The PDK used here is IHP SG13G2 with a modified .lib file: the timing, capacitance and power values were changed, while the .lef, .gds and wire RC files are unchanged. All results below are for the modified .lib, and differ from what the original PDK gives.

==> src/rtl/net_cell_scheduler.sv <==
// Frame sequencer: loads FRAME_LEN words onto the cell bus, starts all cells, gathers dones, streams results.
// Latency >= FRAME_LEN+C_NET_CELL_COUNT+4 cycles per frame; s_axis stalls outside LOAD, results hold while m_axis_tready=0.
module net_cell_scheduler #(
  parameter int C_NET_CELL_COUNT = 10,
  parameter int C_TDATA_WIDTH    = 32
) (
  input  logic                                      aclk,
  input  logic                                      areset,
  input  logic                                      enable,
  input  logic                                      clear,
  input  logic [C_TDATA_WIDTH-1:0]                  s_axis_tdata,
  input  logic                                      s_axis_tvalid,
  input  logic                                      s_axis_tlast,
  output logic                                      s_axis_tready,
  output logic                                      load_valid,
  output logic [C_TDATA_WIDTH-1:0]                  load_data,
  output logic [7:0]                                load_index,
  output logic                                      cell_start,
  input  logic [C_NET_CELL_COUNT-1:0]               cell_done,
  input  logic [C_NET_CELL_COUNT*C_TDATA_WIDTH-1:0] cell_result,
  output logic [C_TDATA_WIDTH-1:0]                  m_axis_tdata,
  output logic                                      m_axis_tvalid,
  output logic                                      m_axis_tlast,
  input  logic                                      m_axis_tready,
  output logic [2:0]                                status,
  output logic                                      completed,
  output logic                                      err,
  output logic [31:0]                               debug_write_pointer,
  output logic [31:0]                               debug_read_pointer
);

  localparam int         FRAME_LEN = 9 + (C_NET_CELL_COUNT - 1) * 3;
  localparam logic [7:0] LAST_WR   = 8'(FRAME_LEN - 1);
  localparam logic [7:0] LAST_RD   = 8'(C_NET_CELL_COUNT - 1);

  typedef enum logic [2:0] {
    S_IDLE  = 3'd0,
    S_LOAD  = 3'd1,
    S_START = 3'd2,
    S_WAIT  = 3'd3,
    S_SEND  = 3'd4,
    S_DONE  = 3'd5
  } state_e;

  state_e                      state_q, state_d;
  logic [7:0]                  wr_ptr_q, wr_ptr_d;
  logic [7:0]                  rd_ptr_q, rd_ptr_d;
  logic [C_NET_CELL_COUNT-1:0] done_mask_q, done_mask_d;
  logic                        err_q, err_d;
  logic                        out_beat;

  // Handshake outputs decode from state only; areset forces them low while it is asserted.
  assign s_axis_tready = (state_q == S_LOAD) && !areset;
  assign m_axis_tvalid = (state_q == S_SEND) && !areset;
  assign m_axis_tlast  = m_axis_tvalid && (rd_ptr_q == LAST_RD);
  assign cell_start    = (state_q == S_START) && !areset;
  assign completed     = (state_q == S_DONE) && !areset;

  assign load_valid = s_axis_tvalid && s_axis_tready;
  assign load_data  = s_axis_tdata;
  assign load_index = wr_ptr_q;
  assign out_beat   = m_axis_tvalid && m_axis_tready;

  assign status              = state_q;
  assign err                 = err_q;
  assign debug_write_pointer = {24'd0, wr_ptr_q};
  assign debug_read_pointer  = {24'd0, rd_ptr_q};

  always_comb begin
    m_axis_tdata = '0;
    for (int k = 0; k < C_NET_CELL_COUNT; k++) begin
      if (rd_ptr_q == 8'(k)) m_axis_tdata = cell_result[k*C_TDATA_WIDTH +: C_TDATA_WIDTH];
    end
  end

  always_comb begin
    state_d     = state_q;
    wr_ptr_d    = wr_ptr_q;
    rd_ptr_d    = rd_ptr_q;
    done_mask_d = done_mask_q;
    err_d       = err_q;
    unique case (state_q)
      S_IDLE: begin
        if (enable) begin
          state_d  = S_LOAD;
          wr_ptr_d = '0;
        end
      end
      S_LOAD: begin
        if (load_valid) begin
          wr_ptr_d = wr_ptr_q + 8'd1;
          if (wr_ptr_q == LAST_WR) begin
            state_d = S_START;
          end else if (s_axis_tlast) begin
            err_d   = 1'b1;
            state_d = S_IDLE;
          end
        end
      end
      S_START: begin
        // Fresh mask, but a cell finishing in the start cycle still counts.
        done_mask_d = cell_done;
        state_d     = S_WAIT;
      end
      S_WAIT: begin
        done_mask_d = done_mask_q | cell_done;
        if (&(done_mask_q | cell_done)) begin
          state_d  = S_SEND;
          rd_ptr_d = '0;
        end
      end
      S_SEND: begin
        if (out_beat) begin
          if (rd_ptr_q == LAST_RD) state_d = S_DONE;
          else                     rd_ptr_d = rd_ptr_q + 8'd1;
        end
      end
      S_DONE:  state_d = S_IDLE;
      default: state_d = S_IDLE;
    endcase
    if (clear) begin
      state_d     = S_IDLE;
      wr_ptr_d    = '0;
      rd_ptr_d    = '0;
      done_mask_d = '0;
    end
  end

  always_ff @(posedge aclk) begin
    if (areset) begin
      state_q     <= S_IDLE;
      wr_ptr_q    <= '0;
      rd_ptr_q    <= '0;
      done_mask_q <= '0;
      err_q       <= 1'b0;
    end else begin
      state_q     <= state_d;
      wr_ptr_q    <= wr_ptr_d;
      rd_ptr_q    <= rd_ptr_d;
      done_mask_q <= done_mask_d;
      err_q       <= err_d;
    end
  end

endmodule

==> config.mk <==
export PLATFORM = ihp-sg13g2
export DESIGN_NAME = net_cell_scheduler
export DESIGN_NICKNAME = d
export VERILOG_FILES = /design/src/rtl/net_cell_scheduler.sv
export SDC_FILE = /design/constraint.sdc
export NUM_CORES = 1
export LEC_CHECK = 0
export BUFFER_PORTS_ARGS = -buffer_cell sg13g2_buf_4
export CORE_MARGIN = 20
export CORE_UTILIZATION = 35
export CTS_BUF_LIST = sg13g2_buf_8
export CTS_CLUSTER_SIZE = 6
export DETAILED_ROUTE_END_ITERATION = 10
export GPL_TIMING_DRIVEN = 0
export LIB_FILES = /design/modified/sg13g2_stdcell_typ_1p20V_25C.lib
export PLACE_DENSITY = 0.78
export SLEW_MARGIN = 20
export SYNTH_ARGS = -nofsm -noshare
export SYNTH_HDL_FRONTEND = slang
export SYNTH_SLANG_ARGS = --single-unit
==> constraint.sdc <==
create_clock -name aclk -period 1.7 [get_ports aclk]
set_input_delay 0.34 -clock aclk [delete_from_list [all_inputs] [get_ports aclk]]
set_output_delay 0.34 -clock aclk [all_outputs]
set_load 0.02 [all_outputs]
==> ihp-sg13g2_excerpts/config.mk <==
# Excerpt of ihp-sg13g2/config.mk
# A value set with ?= is a default, which the design's own settings replace.
export DONT_USE_CELLS += \
sg13g2_lgcp_1 \
sg13g2_sighold \
sg13g2_slgcp_1 \
sg13g2_dfrbp_2
export CORE_MARGIN ?= 17.5
export PLACE_DENSITY ?= 0.65
export MIN_ROUTING_LAYER    ?= Metal2
export MAX_ROUTING_LAYER    ?= Metal5
==> ihp-sg13g2_excerpts/tech.lef <==
# Excerpt of ihp-sg13g2/lef/sg13g2_tech.lef
LAYER Metal1
  TYPE ROUTING ;
  DIRECTION HORIZONTAL ;
  PITCH 0.42 ;
  WIDTH 0.16 ;
END Metal1
LAYER Metal2
  TYPE ROUTING ;
  DIRECTION VERTICAL ;
  PITCH 0.48 ;
  WIDTH 0.20 ;
END Metal2
LAYER Metal3
  TYPE ROUTING ;
  DIRECTION HORIZONTAL ;
  PITCH 0.42 ;
  WIDTH 0.20 ;
END Metal3
LAYER Metal4
  TYPE ROUTING ;
  DIRECTION VERTICAL ;
  PITCH 0.48 ;
  WIDTH 0.20 ;
END Metal4
LAYER Metal5
  TYPE ROUTING ;
  DIRECTION HORIZONTAL ;
  PITCH 0.42 ;
  WIDTH 0.20 ;
END Metal5
# Excerpt of ihp-sg13g2/lef/sg13g2_stdcell.lef
SITE CoreSite
  CLASS CORE ;
  SIZE 0.48 BY 3.78 ;
END CoreSite
==> ihp-sg13g2_excerpts/setRC.tcl <==
# Excerpt of ihp-sg13g2/setRC.tcl
# kohm/um and pF/um, for estimates until the routed wires are extracted.
set_layer_rc -layer Metal2 -resistance 2.53519E-03 -capacitance 1.69121E-04
set_layer_rc -layer Metal3 -resistance 1.54329E-03 -capacitance 1.82832E-04
set_layer_rc -layer Metal4 -resistance 6.31424E-04 -capacitance 1.66454E-04
set_layer_rc -layer Metal5 -resistance 6.84051E-04 -capacitance 8.57431E-05
set_wire_rc -signal -resistance 2.07259E-03 -capacitance 1.73072E-04
set_wire_rc -clock -resistance 2.48603E-03 -capacitance 1.44812E-04
==> ihp-sg13g2_excerpts/modified/cells.lib <==
/* modified .lib: these are not the original PDK's values */
/* Excerpt of the modified library that the flow read. It holds, for a selection of cell families,
   the type with the most total area after synthesis of run 1. Some cells of the worst setup path
   after synthesis of run 1 are included. Some of that path's arcs have their delay table, with only
   the index points near the path's slews and loads. Where several tables fit an arc's edges, the
   slowest sets its delay; tables that set no delay on this path are left out. Further tables are
   examples, with their first few index points only. Other cells, attributes and tables are omitted.
   */
/* /design/modified/sg13g2_stdcell_typ_1p20V_25C.lib (modified) */
library (sg13g2_stdcell_typ_1p20V_25C) {
  delay_model : table_lookup;
  capacitive_load_unit (1,pf);
  leakage_power_unit : "1pW";
  time_unit : "1ns";
  voltage_unit : "1V";
  input_threshold_pct_fall : 50;
  input_threshold_pct_rise : 50;
  nom_voltage : 1.2;
  output_threshold_pct_fall : 50;
  output_threshold_pct_rise : 50;
  slew_lower_threshold_pct_fall : 20;
  slew_lower_threshold_pct_rise : 20;
  slew_upper_threshold_pct_fall : 80;
  slew_upper_threshold_pct_rise : 80;
  power_lut_template (POWER_7x7ds1) {
    variable_1 : input_transition_time;
    variable_2 : total_output_net_capacitance;
  }
  lu_table_template (TIMING_DELAY_7x7ds1) {
    variable_1 : input_net_transition;
    variable_2 : total_output_net_capacitance;
  }
  power_lut_template (passive_POWER_7x1ds1) {
    variable_1 : input_transition_time;
  }
  cell (sg13g2_a22oi_1) {
    area : 10.8486;
    cell_leakage_power : 77.7644;
    pin (Y) {
      direction : "output";
      function : "!((A1*A2)+(B1*B2))";
      max_capacitance : 0.3;
      timing () {
        related_pin : "B2";
        timing_sense : negative_unate;
        timing_type : combinational;
        when : "(A1 * !A2)";
        cell_rise (TIMING_DELAY_7x7ds1) {
          index_1 ("0.0186, 0.0966, 0.174");
          index_2 ("0.001, 0.0234");
          values ( \
            "0.0566971, 0.210299", \
            "0.0889932, 0.251317", \
            "0.109504, 0.290428" \
          );
        }
      }
      internal_power () {
        related_pin : "B2";
        rise_power (POWER_7x7ds1) {
          index_1 ("0.0186, 0.0966");
          index_2 ("0.001, 0.0234, 0.039");
          values ( \
            "0.00574662, 0.00628926, 0.00626307", \
            "0.00515855, 0.00578711, 0.00592128" \
          );
        }
      }
    }
    pin (A1) {
      direction : "input";
      capacitance : 0.00387951;
    }
    pin (A2) {
      direction : "input";
      capacitance : 0.00386961;
    }
    pin (B1) {
      direction : "input";
      capacitance : 0.00379734;
    }
    pin (B2) {
      direction : "input";
      capacitance : 0.00376924;
    }
  }
  cell (sg13g2_and2_1) {
    area : 9.072;
    cell_leakage_power : 71.5572;
    pin (X) {
      direction : "output";
      function : "(A*B)";
      max_capacitance : 0.3;
      timing () {
        related_pin : "A";
        timing_sense : positive_unate;
        timing_type : combinational;
        cell_rise (TIMING_DELAY_7x7ds1) {
          index_1 ("0.0186, 0.0966, 0.174");
          index_2 ("0.001, 0.0234");
          values ( \
            "0.0450823, 0.0918558", \
            "0.0669713, 0.114407", \
            "0.0813355, 0.129333" \
          );
        }
      }
    }
    pin (A) {
      direction : "input";
      capacitance : 0.00223745;
    }
    pin (B) {
      direction : "input";
      capacitance : 0.00223179;
    }
  }
  cell (sg13g2_buf_1) {
    area : 7.2576;
    cell_leakage_power : 55.1585;
    pin (X) {
      direction : "output";
      function : "A";
      max_capacitance : 0.3;
      internal_power () {
        related_pin : "A";
        rise_power (POWER_7x7ds1) {
          index_1 ("0.0186, 0.0966");
          index_2 ("0.001, 0.0234, 0.039");
          values ( \
            "0.0102288, 0.0109627, 0.0109439", \
            "0.00974306, 0.0103446, 0.0104821" \
          );
        }
      }
    }
    pin (A) {
      direction : "input";
      capacitance : 0.00203705;
    }
  }
  cell (sg13g2_buf_2) {
    area : 9.072;
    pin (X) {
      direction : "output";
      function : "A";
      max_capacitance : 0.6;
      timing () {
        related_pin : "A";
        timing_sense : positive_unate;
        timing_type : combinational;
        cell_rise (TIMING_DELAY_7x7ds1) {
          index_1 ("0.0186, 0.0966, 0.174");
          index_2 ("0.001, 0.0468");
          values ( \
            "0.0398085, 0.0896034", \
            "0.066391, 0.116953", \
            "0.0835904, 0.135205" \
          );
        }
      }
    }
    pin (A) {
      direction : "input";
      capacitance : 0.00235733;
    }
  }
  cell (sg13g2_buf_4) {
    area : 14.5152;
    pin (X) {
      direction : "output";
      function : "A";
      max_capacitance : 1.2;
      timing () {
        related_pin : "A";
        timing_sense : positive_unate;
        timing_type : combinational;
        cell_rise (TIMING_DELAY_7x7ds1) {
          index_1 ("0.0186, 0.0966, 0.174");
          index_2 ("0.001, 0.0936");
          values ( \
            "0.0503125, 0.103995", \
            "0.079919, 0.134441", \
            "0.100869, 0.157147" \
          );
        }
      }
    }
    pin (A) {
      direction : "input";
      capacitance : 0.00333193;
    }
  }
  cell (sg13g2_dfrbpq_1) {
    area : 48.9888;
    cell_leakage_power : 290.994;
    pin (Q) {
      direction : "output";
      function : "IQ";
      max_capacitance : 0.3;
      timing () {
        related_pin : "CLK";
        timing_sense : non_unate;
        timing_type : rising_edge;
        cell_rise (TIMING_DELAY_7x7ds1) {
          index_1 ("0.0186, 0.0966, 0.174");
          index_2 ("0.001, 0.0234, 0.039");
          values ( \
            "0.176633, 0.250358, 0.299305", \
            "0.219088, 0.293463, 0.342541", \
            "0.248094, 0.322332, 0.371398" \
          );
        }
      }
    }
    pin (CLK) {
      direction : "input";
      capacitance : 0.00282507;
      internal_power () {
        rise_power (passive_POWER_7x1ds1) {
          index_1 ("0.0186, 0.0966");
          values ( \
            "0.0183377, 0.0176964" \
          );
        }
      }
    }
    pin (D) {
      direction : "input";
      capacitance : 0.00144801;
    }
    pin (RESET_B) {
      direction : "input";
      capacitance : 0.00518839;
    }
    ff (IQ,IQN) {
      clear : "RESET_B'";
      clocked_on : "CLK";
      next_state : "D";
    }
  }
  cell (sg13g2_inv_1) {
    area : 5.4432;
    cell_leakage_power : 54.1828;
    pin (Y) {
      direction : "output";
      function : "!(A)";
      max_capacitance : 0.3;
      timing () {
        related_pin : "A";
        timing_sense : negative_unate;
        timing_type : combinational;
        cell_rise (TIMING_DELAY_7x7ds1) {
          index_1 ("0.0186, 0.0966");
          index_2 ("0.001, 0.0234, 0.039");
          values ( \
            "0.0176856, 0.0730113, 0.110198", \
            "0.0342567, 0.109546, 0.148214" \
          );
        }
      }
    }
    pin (A) {
      direction : "input";
      capacitance : 0.00309685;
    }
  }
  cell (sg13g2_mux2_1) {
    area : 18.144;
    cell_leakage_power : 133.023;
    pin (X) {
      direction : "output";
      function : "(!S*A0)+(S*A1)";
      max_capacitance : 0.3;
      timing () {
        related_pin : "S";
        timing_sense : negative_unate;
        timing_type : combinational;
        when : "(A0 * !A1)";
        cell_fall (TIMING_DELAY_7x7ds1) {
          index_1 ("0.0186, 0.0966, 0.174");
          index_2 ("0.001, 0.0234");
          values ( \
            "0.0942528, 0.139185", \
            "0.116955, 0.161838", \
            "0.131421, 0.176224" \
          );
        }
      }
    }
    pin (A0) {
      direction : "input";
      capacitance : 0.00344788;
    }
    pin (A1) {
      direction : "input";
      capacitance : 0.00357692;
    }
    pin (S) {
      direction : "input";
      capacitance : 0.00626238;
    }
  }
  cell (sg13g2_nand2_1) {
    area : 7.2576;
    cell_leakage_power : 40.6228;
    pin (Y) {
      direction : "output";
      function : "!(A*B)";
      max_capacitance : 0.3;
    }
    pin (A) {
      direction : "input";
      capacitance : 0.00331882;
    }
    pin (B) {
      direction : "input";
      capacitance : 0.00342484;
    }
  }
  cell (sg13g2_nand4_1) {
    area : 10.8864;
    pin (Y) {
      direction : "output";
      function : "!(A*B*C*D)";
      max_capacitance : 0.3;
      timing () {
        related_pin : "D";
        timing_sense : negative_unate;
        timing_type : combinational;
        cell_fall (TIMING_DELAY_7x7ds1) {
          index_1 ("0.0186, 0.0966");
          index_2 ("0.001, 0.0234");
          values ( \
            "0.0688537, 0.216539", \
            "0.090299, 0.240688" \
          );
        }
      }
    }
    pin (A) {
      direction : "input";
      capacitance : 0.00330168;
    }
    pin (B) {
      direction : "input";
      capacitance : 0.00346189;
    }
    pin (C) {
      direction : "input";
      capacitance : 0.00348343;
    }
    pin (D) {
      direction : "input";
      capacitance : 0.00344924;
    }
  }
  cell (sg13g2_nor2_1) {
    area : 7.2576;
    cell_leakage_power : 48.9249;
    pin (Y) {
      direction : "output";
      function : "!(A+B)";
      max_capacitance : 0.3;
      timing () {
        related_pin : "A";
        timing_sense : negative_unate;
        timing_type : combinational;
        cell_rise (TIMING_DELAY_7x7ds1) {
          index_1 ("0.0186, 0.0966");
          index_2 ("0.001, 0.0234");
          values ( \
            "0.0348168, 0.143521", \
            "0.0544568, 0.169353" \
          );
        }
      }
    }
    pin (A) {
      direction : "input";
      capacitance : 0.0026758;
    }
    pin (B) {
      direction : "input";
      capacitance : 0.00256877;
    }
  }
  cell (sg13g2_o21ai_1) {
    area : 9.072;
    cell_leakage_power : 62.0536;
    pin (Y) {
      direction : "output";
      function : "!((A1+A2)*B1)";
      max_capacitance : 0.3;
      timing () {
        related_pin : "A1";
        timing_sense : negative_unate;
        timing_type : combinational;
        cell_rise (TIMING_DELAY_7x7ds1) {
          index_1 ("0.0186, 0.0966, 0.174");
          index_2 ("0.001, 0.0234, 0.039");
          values ( \
            "0.0621626, 0.207973, 0.307815", \
            "0.0886739, 0.23811, 0.338215", \
            "0.105912, 0.263901, 0.364373" \
          );
        }
      }
    }
    pin (A1) {
      direction : "input";
      capacitance : 0.00384357;
    }
    pin (A2) {
      direction : "input";
      capacitance : 0.00380828;
    }
    pin (B1) {
      direction : "input";
      capacitance : 0.00365898;
    }
  }
  cell (sg13g2_or4_1) {
    area : 14.5152;
    cell_leakage_power : 104.252;
    pin (X) {
      direction : "output";
      function : "(A+B+C+D)";
      max_capacitance : 0.3;
      timing () {
        related_pin : "A";
        timing_sense : positive_unate;
        timing_type : combinational;
        cell_rise (TIMING_DELAY_7x7ds1) {
          index_1 ("0.0186, 0.0966");
          index_2 ("0.001, 0.0234, 0.039");
          values ( \
            "0.056742, 0.11524, 0.152356", \
            "0.0929292, 0.151299, 0.188427" \
          );
        }
      }
    }
    pin (A) {
      direction : "input";
      capacitance : 0.00333833;
    }
    pin (B) {
      direction : "input";
      capacitance : 0.00322132;
    }
    pin (C) {
      direction : "input";
      capacitance : 0.00317906;
    }
    pin (D) {
      direction : "input";
      capacitance : 0.00307315;
    }
  }
  cell (sg13g2_tiehi) {
    area : 7.2576;
    cell_leakage_power : 30.1944;
    pin (L_HI) {
      direction : "output";
      function : "1";
    }
  }
  cell (sg13g2_xnor2_1) {
    area : 14.5152;
    cell_leakage_power : 146.075;
    pin (Y) {
      direction : "output";
      function : "!(A^B)";
      max_capacitance : 0.3;
      timing () {
        related_pin : "A";
        timing_sense : non_unate;
        timing_type : combinational;
        cell_rise (TIMING_DELAY_7x7ds1) {
          index_1 ("0.0186, 0.0966");
          index_2 ("0.001, 0.0234, 0.039");
          values ( \
            "0.0707149, 0.24234, 0.359251", \
            "0.106519, 0.284158, 0.401543" \
          );
        }
      }
    }
    pin (A) {
      direction : "input";
      capacitance : 0.00579044;
    }
    pin (B) {
      direction : "input";
      capacitance : 0.00524096;
    }
  }
}
(results with the modified .lib)
* Use of the excerpt's cells after synthesis of run 1
** Cells by type
- dfrbpq_1 :: number 30, total area 1469.7 sq um
- a22oi_1 :: number 95, total area 1030.6 sq um
- buf_1 :: number 114, total area 827.4 sq um
- mux2_1 :: number 38, total area 689.5 sq um
- nand2_1 :: number 62, total area 450.0 sq um
- nor2_1 :: number 54, total area 391.9 sq um
- o21ai_1 :: number 38, total area 344.7 sq um
- buf_2 :: number 31, total area 281.2 sq um
- and2_1 :: number 23, total area 208.7 sq um
- nand4_1 :: number 12, total area 130.6 sq um
- inv_1 :: number 18, total area 98.0 sq um
- buf_4 :: number 5, total area 72.6 sq um
- xnor2_1 :: number 5, total area 72.6 sq um
- or4_1 :: number 4, total area 58.1 sq um
- tiehi :: number 1, total area 7.3 sq um
- other types (19) :: number 181, total area 2102.9 sq um
- all cells :: number 711, total area 8235.6 sq um

* Worst setup path after synthesis of run 1, arc by arc
OpenSTA, ideal clock, no wires.
** Launch
- Kind :: register to output
- Clock arrival at the launching flip-flop :: 0.0000 ns
** Arc by arc
- dfrbpq_1 :: timing arc CLK->Q, transitions rise->rise, slew at the input 0.0000 ns, load 0.0224 pF, cell delay 0.2368 ns
- buf_2 :: timing arc A->X, transitions rise->rise, slew at the input 0.1122 ns, load 0.0194 pF, cell delay 0.0903 ns
- buf_2 :: timing arc A->X, transitions rise->rise, slew at the input 0.0382 ns, load 0.0400 pF, cell delay 0.0891 ns
- buf_4 :: timing arc A->X, transitions rise->rise, slew at the input 0.0647 ns, load 0.0511 pF, cell delay 0.0971 ns
- buf_2 :: timing arc A->X, transitions rise->rise, slew at the input 0.0481 ns, load 0.0462 pF, cell delay 0.0993 ns
- buf_2 :: timing arc A->X, transitions rise->rise, slew at the input 0.0732 ns, load 0.0461 pF, cell delay 0.1079 ns
- mux2_1 :: timing arc S->X, transitions rise->fall, slew at the input 0.0731 ns, load 0.0037 pF, cell delay 0.1155 ns
- a22oi_1 :: timing arc B2->Y, transitions fall->rise, slew at the input 0.0250 ns, load 0.0036 pF, cell delay 0.0772 ns
- nand4_1 :: timing arc D->Y, transitions rise->fall, slew at the input 0.0834 ns, load 0.0200 pF, cell delay 0.2139 ns
** End of the path
- Arrival time :: 1.1271 ns
- Required time :: 1.3600 ns
- Setup slack :: 0.2329 ns

(results with the modified .lib)
==> flow_summary.ini, run 1 <==
[drt]
drc_errors = 0
first_pass_iters = 5
via_count = 7822
drt_iter0_drc = 674
wl_mm = 54.0
ant_nets = 0
wl_per_cell_microns = 41.0
viasPerCell = 5.94

[power_and_ir_drop]
seq_power_share = 0.365
clockPowerShare = 0.205
internal-power_mw = 3.65
ir_drop_mv = 8.56
power.leakage_nw = 276
power_mw = 4.42
p_per_area_nw_per_um2 = 265
comb_power_share = 0.430
p_sw_frac = 0.174
p_sw_mw = 0.768

[setup_path]
crit_top_cell = buf_4
worstPathMaxFanout = 8
start_kind = register
path_buf_inv = 6
cp-end-kind = primary output
max_stage_delay_ns = 0.24
crit_slowest_cell = or4_1
required_ns = 1.36
arrival_ns = 1.38
reg2reg_slack_ns = 0.36
worstPathCellList = or4_1 -> buf_8 -> buf_16 -> nor4_1 -> buf_4 -> buf_2 -> buf_4 -> a221oi_1 -> o21ai_1 -> buf_4
path_class = register to primary output
crit_family = buffers and inverters

[layout]
insertedDiodeCount = 0
fin_nets = 1686
nFillCells = 1127
syn2layout_area_growth_pct = 102
mostFrequentLayoutCells = 458 x buf_4, 153 x buf_1, 95 x a22oi_1, 62 x nand2_1, 53 x nor2_1
layout_commonest_cell = buf_4
seqCellArea_sq_um = 1480
multi_input_area_sq_um = 5510
drive_above_1_share = 0.415
stdcell_count = 1317

[sta]
hold_violations = 0
fin_crit_sh = 1.01
min_period_ns = 1.72
relSlewSlack = 0.873
drv_fanout = 0
rsz0062_at_grt = true
setup_viol = 2
setup_slack_ns = -0.0193
slew_viol_final = 0
tightest_slew_ns = 0.318
clock.fmax_ghz = 0.582
fin_worst_skew_ns = 0.00156

[place]
placed_cells = 1270
place_congestion = 0.629
dpl.hpwl_mm = 48.0
numPortBuffers = 433

[floorplanning]
nWellTaps = 0
die_area_sq_um = 37400
fp.dieW_microns = 193
core_sq_um = 22600
ios = 515
num_rows = 39
dieHeight_microns = 193
initial_core_util = 0.365

[synth]
ys_ff_latch = 30
muxShareOfSynthArea = 0.121
yosys.area.top_type_share = 0.178
synth_xor_area_frac = 0.0106
yosys-top-cells-area = dfrbpq_1 18%, a22oi_1 13%, buf_1 10%, mux2_1 8.4%, nand2_1 5.5%
syn-cell-area_sq_um = 8240
yosys.area.top_type = dfrbpq_1
synth_compound_area_frac = 0.246
seq_area_frac_synth = 0.178
synth-simple-area-share = 0.287
netlist_instances = 711
ys_warn_count = 1
syn_avg_cell_area_sq_um = 11.6
ys_types = 34
synth_comb_area_leader = simple AND/OR/NAND/NOR gates

[clock_network]
clock_latency_ns = 0.11
clkSinkCount = 30
root_buffer = buf_8
cts_made_buffers = 9
path_clk_slew_ns = 0.02
clock_path_buffers = 2
cts_max_level = 3
cts_tree = built

[global_route]
antenna_found_initial = 0
grt_pass1_vias = 7449
grt_pass1_wl_mm = 70.8
grt_overflow_total = 0
grt_max_degree = 9
grtUsageTotal = 0.183

[outcome]
violations = negative setup slack
outcome = finished, violations left

[job]
drv_cap = 0

[hold_path]
hold_path_class = register to register
## final timing paths
path / from / endpoint / depth (start not counted)
hold / removal: err$_SDFFE_PP0P_ / err$_SDFFE_PP0P_ / 2
setup / recovery: rd_ptr_q[4]$_SDFFE_PP0P_ / m_axis_tdata[18] / 10
setup reg to reg: rd_ptr_q[4]$_SDFFE_PP0P_ / rd_ptr_q[7]$_SDFFE_PP0P_ / 9
hold reg to reg: err$_SDFFE_PP0P_ / err$_SDFFE_PP0P_ / 2
## power by group through the flow
| stage | logic [mW] | registers (mW) | clock network (mW) |
|---|---|---|---|
| final | 1.90 | 1.61 | 0.904 |
| after global routing | 1.96 | 1.61 | 0.946 |
| after CTS | 1.75 | 1.61 | 0.909 |
| after detailed placement | 1.71 | 1.62 | 0 |
| after global placement | 1.66 | 1.62 | 0 |
| after floorplan | 0.564 | 1.62 | 0 |
## synthesized netlist by cell type
library cell	instances
nor4_2	3
xor2_1	1
a221oi_1	13
dfrbpq_1	30
nor4_1	7
nand4_1	12
or2_1	4
nand3_1	41
a22oi_1	95
mux2_1	38
nand2_1	62
and2_1	23
o21ai_1	38
nand3b_1	5
nor2_1	54
inv_1	18
a21oi_2	1
or4_1	4
mux4_1	8
nor3_2	4
nand2b_1	9
tiehi	1
a21o_1	9
and3_1	3
nor2b_1	17
buf_4	5
buf_1	114
and4_1	1
buf_2	31
xnor2_1	5
tielo	1
nor2_2	1
nor3_1	16
a21oi_1	37
## worst reg2reg max path: stages (launching register included)
cell and delay [ns]:
dfrbpq_2 0.22, or4_1 0.24, buf_1 0.09, nor4_2 0.11, buf_1 0.08, buf_1 0.09
o21ai_1 0.08, a21o_1 0.14, buf_4 0.07, a22oi_1 0.09
## routing by layer
metal | global-route usage | routed length [microns]
Metal2 | 0.424 | 24400
Metal3 | 0.306 | 25200
Metal4 | 0.0154 | 4140
Metal5 | 0.000854 | 344
## logic make-up after synthesis
logic type / Yosys count
and+or+nand+nor: 266
AOI/OAI and AO/OA: 193
buffers and inverters: 168
muxes: 46
DFF: 30
xor gates and xnor gates: 6
other: 2
## stage by stage
step	TNS (ns)	hold WS [ns]	setup WS, ns	utilization	area [sq um]
finish	-0.0256	0.332	-0.0193	0.739	16700
global route	-0.574	0.344	-0.0764	0.739	16700
CTS	-0.0118	0.333	-0.0118	0.715	16100
detailed placement	-11.27	0.329	-0.497	0.684	15400
global placement	0	0.315	0.0459	0.668	15100
floorplan	0	0.312	0.233	-	8790
## state kept, by name, indices dropped and copies added (netlist names)
register and flops:
done_mask_q 10, err 1, status 3, load_index 8, rd_ptr_q 8
## layout make-up
type | instances | share of cell area
Buffer | 149 | 0.0791
Clock buffer | 9 | 0.0127
Clock inverter | 2 | 0.000653
Inverter | 18 | 0.00598
Multi-Input combinational cell | 511 | 0.330
Sequential cell | 30 | 0.0884
Tie cell | 78 | 0.0339
Timing Repair Buffer | 520 | 0.449
## repair_timing
item / in CTS / in global routing
hold endpoints to repair: 0 / 0
pin swaps: 13 / 20
setup buffers: 13 / 24
cloned: 0 / 0
gates resized for setup: 90 / 50
hold buffers: 0 / 0
setup endpoints to repair: 34 / 29
No activity file was read; power rests on OpenSTA's default activity.
==> run 2, diff against run 1 <==
--- a/config.mk
+++ b/config.mk
@@ -15,5 +15,5 @@
 export LIB_FILES = /design/modified/sg13g2_stdcell_typ_1p20V_25C.lib
 export PLACE_DENSITY = 0.78
-export SLEW_MARGIN = 20
+export SLEW_MARGIN = 30
 export SYNTH_ARGS = -nofsm -noshare
 export SYNTH_HDL_FRONTEND = slang
==> constraint.sdc (replaced) <==
create_clock -name aclk -period 1.7 [get_ports aclk]
set_input_delay 0.255 -clock aclk [delete_from_list [all_inputs] [get_ports aclk]]
set_output_delay 0.255 -clock aclk [all_outputs]
set_load 0.02 [all_outputs]
(results with the modified .lib)
==> run 2 against run 1 <==
The run now ends clean. Die area did not move. Non-clock buffer count fell by 17. Power fell by 2.5%. Combinational power fell by 6%. First-iteration DRC count fell by 0.74%. Core utilization fell by 2.1 points. Sequential power barely moved. Register-to-register slack barely moved. Via count rose by 0.40%. Critical path type unchanged. Critical endpoint is now m_axis_tdata[7]. Largest cell class unchanged. Highest routed layer unchanged.
==> flow_summary.ini, run 2 (same netlist as run 1, synthesis figures left out) <==
[outcome]
outcome = finished clean

[setup_path]
arrival_ns = 1.43
start_kind = register
worstPathMaxFanout = 8
required_ns = 1.44
path_class = register to primary output
max_stage_delay_ns = 0.22
worstPathCellList = or4_1 -> buf_4 -> nor2_2 -> buf_1 -> buf_1 -> a22oi_1 -> nand2_1 -> buf_4
cp-end-kind = primary output
crit_slowest_cell = dfrbpq_2

[floorplanning]
nWellTaps = 0
die_area_sq_um = 37400
initial_core_util = 0.365
dieHeight_microns = 193
core_sq_um = 22600
num_rows = 39
fp.dieW_microns = 193
ios = 515

[place]
place_congestion = 0.629
dpl_cell_area_sq_um = 15400
dpl.hpwl_mm = 48.0
numPortBuffers = 433

[sta]
relSlewSlack = 0.875
drv_fanout = 0
setup_viol = 0
fin_worst_skew_ns = 0.00151
slew_viol_final = 0
hold_violations = 0
fin_crit_sh = 0.988
tightest_slew_ns = 0.314
clock.fmax_ghz = 0.595
min_period_ns = 1.68

[drt]
wl_metal3_mm = 25.0
wl_mm = 53.6
drt_iter0_drc = 669
wl_per_cell_microns = 41.2
viasPerCell = 6.04
first_pass_iters = 4
drc_errors = 0
ant_nets = 0
wl_metal2_mm = 24.0
via_count = 7853
wl_metal4_mm = 4.24

[clock_network]
hold_buffers = 0
clkSinkCount = 30
clock_path_buffers = 2
cts_tree = built
clock_latency_ns = 0.11
cts_made_buffers = 9
cts_max_level = 3
path_clk_slew_ns = 0.02
root_buffer = buf_8

[global_route]
grt_pass1_wl_mm = 70.6
grt_pass1_vias = 7418
grt_max_degree = 9
grtUsageTotal = 0.183
grt_overflow_total = 0
antenna_found_initial = 0

[layout]
mostFrequentLayoutCells = 459 x buf_4, 141 x buf_1, 95 x a22oi_1, 62 x nand2_1, 54 x nor2_1
insertedDiodeCount = 0
layout_commonest_cell = buf_4
fin_nets = 1669
syn2layout_area_growth_pct = 96.7
largest_reg_flops = 10
final_cell_area_sq_um = 16200
top_register = done_mask_q
drive_above_1_share = 0.411

[hold_path]
hold_path_class = primary input to register

[power_and_ir_drop]
power_mw = 4.30
ir_drop_mv = 8.57
p_per_area_nw_per_um2 = 266
power.leakage_nw = 284

[job]
drv_cap = 0
[run 2: cell count changes in the layout (fill, tap and decap cells not counted), sizes merged]
| cell | before | now |
|---|---|---|
| buf | 678 | 661 |
[run 2: stage by stage]
stage          setup TNS [ns]  worst slack [ns]  hold slack, ns  cells  utilization
6_report                    0            0.0198           0.265   1300        0.718
5_1_grt               -0.0124          -0.00466           0.259   1300        0.718
4_1_cts                     0           0.00389           0.258   1286        0.705
3_5_place_dp            -8.46            -0.412           0.329   1270        0.684
3_3_place_gp                0             0.131           0.315   1220        0.668
2_1_floorplan               0             0.318           0.312    787            -
[run 2: final timing paths]
path,from,end,slack (ns),cells past startpoint
setup / recovery,rd_ptr_q[4]$_SDFFE_PP0P_,m_axis_tdata[7],0.02,8
hold reg to reg,err$_SDFFE_PP0P_,err$_SDFFE_PP0P_,0.33,2
setup reg to reg,rd_ptr_q[4]$_SDFFE_PP0P_,rd_ptr_q[3]$_SDFFE_PP0P_,0.36,9
hold / removal,areset,err$_SDFFE_PP0P_,0.26,2
[run 2: critical path: cells and delay by family (launching register included)]
kind | cells | cell delay, ns
flip-flops | 1 | 0.22
buffers and inverters | 4 | 0.46
AND/OR/NAND/NOR | 3 | 0.45
AO/OA/AOI/OAI | 1 | 0.18
[run 2: power by group]
group / switching (mW) / internal (mW) / total (mW)
Clock: 0.208 / 0.700 / 0.908
Sequential: 0.00382 / 1.61 / 1.61
Combinational: 0.550 / 1.23 / 1.78
Total: 0.761 / 3.54 / 4.30
[run 2: layer usage]
| metal | vias up | global-route usage | part of all wire |
|---|---|---|---|
| Metal5 | - | 0.000854 | 0.0059 |
| Metal4 | 28 | 0.0143 | 0.079 |
| Metal3 | 496 | 0.305 | 0.47 |
| Metal2 | 3711 | 0.426 | 0.45 |
| Metal1 | 3618 | - | - |
[run 2: cell type report]
cell class | count | area [sq um]
Timing Repair Buffer | 502 | 7140
Fill cell | 1168 | 6360
Multi-Input combinational cell | 511 | 5490
Sequential cell | 30 | 1480
Buffer | 150 | 1220
Tie cell | 78 | 566
Clock buffer | 9 | 212
Inverter | 18 | 98.0
Clock inverter | 2 | 10.9
[run 2: repair_timing]
item,CTS,global route
setup endpoints to repair,34,27
resized for setup,60,33
pin swaps,7,13
setup buffers,5,14
==> run 3, diff against run 2 <==
Settings changed: PLACE_DENSITY 0.78 to not set, PLACE_DENSITY_LB_ADDON set to 0.1.
(results with the modified .lib)
==> run 3 against run 2 <==
Maximum frequency increased by 0.22%. Sequential power about the same. Clock skew increased by 0.00085 ns. Flip-flop and latch count unchanged. Combinational power about the same. Register-to-register slack improved by 0.11 ns. Die area unchanged. Critical path depth increased by 4.
==> flow_summary.ini, run 3 (same netlist as run 1, synthesis figures left out) <==
[outcome]
outcome = finished clean

[sta]
setup_viol = 0
drv_fanout = 0
fin_crit_sh = 0.986
fin_worst_skew_ns = 0.00236
relSlewSlack = 0.865
fin_setup_tns_ns = 0
clock.fmax_ghz = 0.596
slew_viol_final = 0
hold_violations = 0
setup_slack_ns = 0.0235
tightest_slew_ns = 0.338
rsz0062_at_grt = true
min_period_ns = 1.68

[place]
numPortBuffers = 433
pre_cts_ws_ns = -0.364
place_congestion = 0.611
dpl.hpwl_mm = 44.1

[setup_path]
cp.depth = 12
reg2reg_depth = 11
worstPathMaxFanout = 8
path_buf_inv = 9
arrival_ns = 1.42
path_class = register to primary output
worstReg2RegStart = rd_ptr_q[0]$_SDFFE_PP0P_
max_stage_delay_ns = 0.20
reg2reg_slack_ns = 0.47
crit_family = buffers and inverters
crit_start = rd_ptr_q[0]$_SDFFE_PP0P_
start_kind = register
worstPathCellList = buf_2 -> buf_4 -> buf_4 -> buf_4 -> buf_2 -> buf_4 -> buf_1 -> buf_2 -> nand3_1 -> a21oi_2 -> nand3b_1 -> buf_4
r2r-end = rd_ptr_q[5]$_SDFFE_PP0P_
cp-end-kind = primary output
crit_top_cell = buf_4
crit_slowest_cell = dfrbpq_1
required_ns = 1.44

[layout]
multi_input_area_sq_um = 5510
fin_nets = 1666
nFillCells = 1168
utilization = 0.714
syn2layout_area_growth_pct = 95.7
largest_reg_flops = 10
layout_commonest_cell = buf_4
top_register = done_mask_q
insertedDiodeCount = 0
mostFrequentLayoutCells = 461 x buf_4, 143 x buf_1, 95 x a22oi_1, 62 x nand2_1, 53 x nor2_1
seqCellArea_sq_um = 1480
drive_above_1_share = 0.412

[floorplanning]
ios = 515
dieHeight_microns = 193
die_area_sq_um = 37400
num_rows = 39
core_sq_um = 22600
initial_core_util = 0.365
fp.dieW_microns = 193
nWellTaps = 0

[drt]
wl_metal4_mm = 3.26
wl_metal3_mm = 22.3
drt_iter0_drc = 591
wl_metal2_mm = 23.3
top_layer_used = Metal5
wl_per_cell_microns = 37.8
drc_errors = 0
first_pass_iters = 5
wl_mm = 49.0
ant_nets = 0
via_count = 7527
viasPerCell = 5.80

[clock_network]
clock_latency_ns = 0.11
root_buffer = buf_8
path_clk_slew_ns = 0.02
cts_max_level = 3
cts_tree = built
clock_path_buffers = 2
clkSinkCount = 30
cts_made_buffers = 9

[power_and_ir_drop]
power_mw = 4.28
clockPowerShare = 0.211
seq_power_share = 0.377
ir_drop_mv = 8.64
internal-power_mw = 3.54
comb_power_share = 0.412
p_sw_mw = 0.742
p_sw_frac = 0.173
power.leakage_nw = 284
p_per_area_nw_per_um2 = 266

[global_route]
grt_overflow_total = 0
grt_pass1_wl_mm = 65.7
grt_pass1_vias = 7320
grt_max_degree = 9
antenna_found_initial = 0
grtUsageTotal = 0.167

[hold_path]
hold_path_depth = 2
hold_path_class = primary input to register
min-delay-start = areset
hold_end = err$_SDFFE_PP0P_

[job]
drv_cap = 0
run 3: cell types whose count changed in the layout (fill, tap and decap cells not counted):
cell	before	now
buf_8	23	17
a21oi_1	37	35
buf_1	141	143
nor2_2	1	2
a21oi_2	1	3
nand2b_1	9	8
inv_2	0	1
nand2b_2	0	1
buf_2	38	37
nor2_1	54	53
inv_1	20	19
dfrbpq_2	3	4
buf_4	459	461
dfrbpq_1	27	26
run 3: repair_timing:
action / 4_1_cts / 5_1_grt
gates cloned: 0 / 0
setup buffers: 7 / 9
hold buffers: 0 / 0
pin swaps: 10 / 18
gates resized for setup: 50 / 37
endpoints found under the setup margin: 33 / 31
run 3: metal layers:
layer | track usage | vias to the layer above
Metal5 | 0.000949 | -
Metal3 | 0.265 | 411
Metal1 | - | 3610
Metal4 | 0.00902 | 15
Metal2 | 0.410 | 3491
run 3: how the worst max path moves through the flow:
stage	to
5_1_grt	m_axis_tdata[15]
3_5_place_dp	m_axis_tdata[0]
2_1_floorplan	m_axis_tdata[26]
6_report	m_axis_tdata[15]
4_1_cts	m_axis_tdata[1]
3_3_place_gp	m_axis_tdata[10]
run 3: stage by stage:
stage	instances	cell area (sq um)	hold slack [ns]
2_1_floorplan	787	8790	0.312
3_3_place_gp	1220	15100	0.324
3_5_place_dp	1270	15400	0.325
4_1_cts	1288	15900	0.257
5_1_grt	1297	16100	0.275
6_report	1297	16100	0.261
run 3: final cells by class:
type	instances	share of cell area
inverters	18	0.00619
clock buffers	9	0.0132
repair buffers	499	0.437
plain buffers	150	0.0750
tie cells	78	0.0351
flip-flops and latches	30	0.0916
clock inverters	2	0.000675
multi-input cells	511	0.341
run 3: power groups by stage:
stage	Sequential, mW	Combinational, mW	Clock, mW
after global placement	1.62	1.66	0
after global routing	1.61	1.83	0.941
after floorplan	1.62	0.564	0
final	1.61	1.77	0.904
after CTS	1.61	1.72	0.912
after detailed placement	1.62	1.70	0
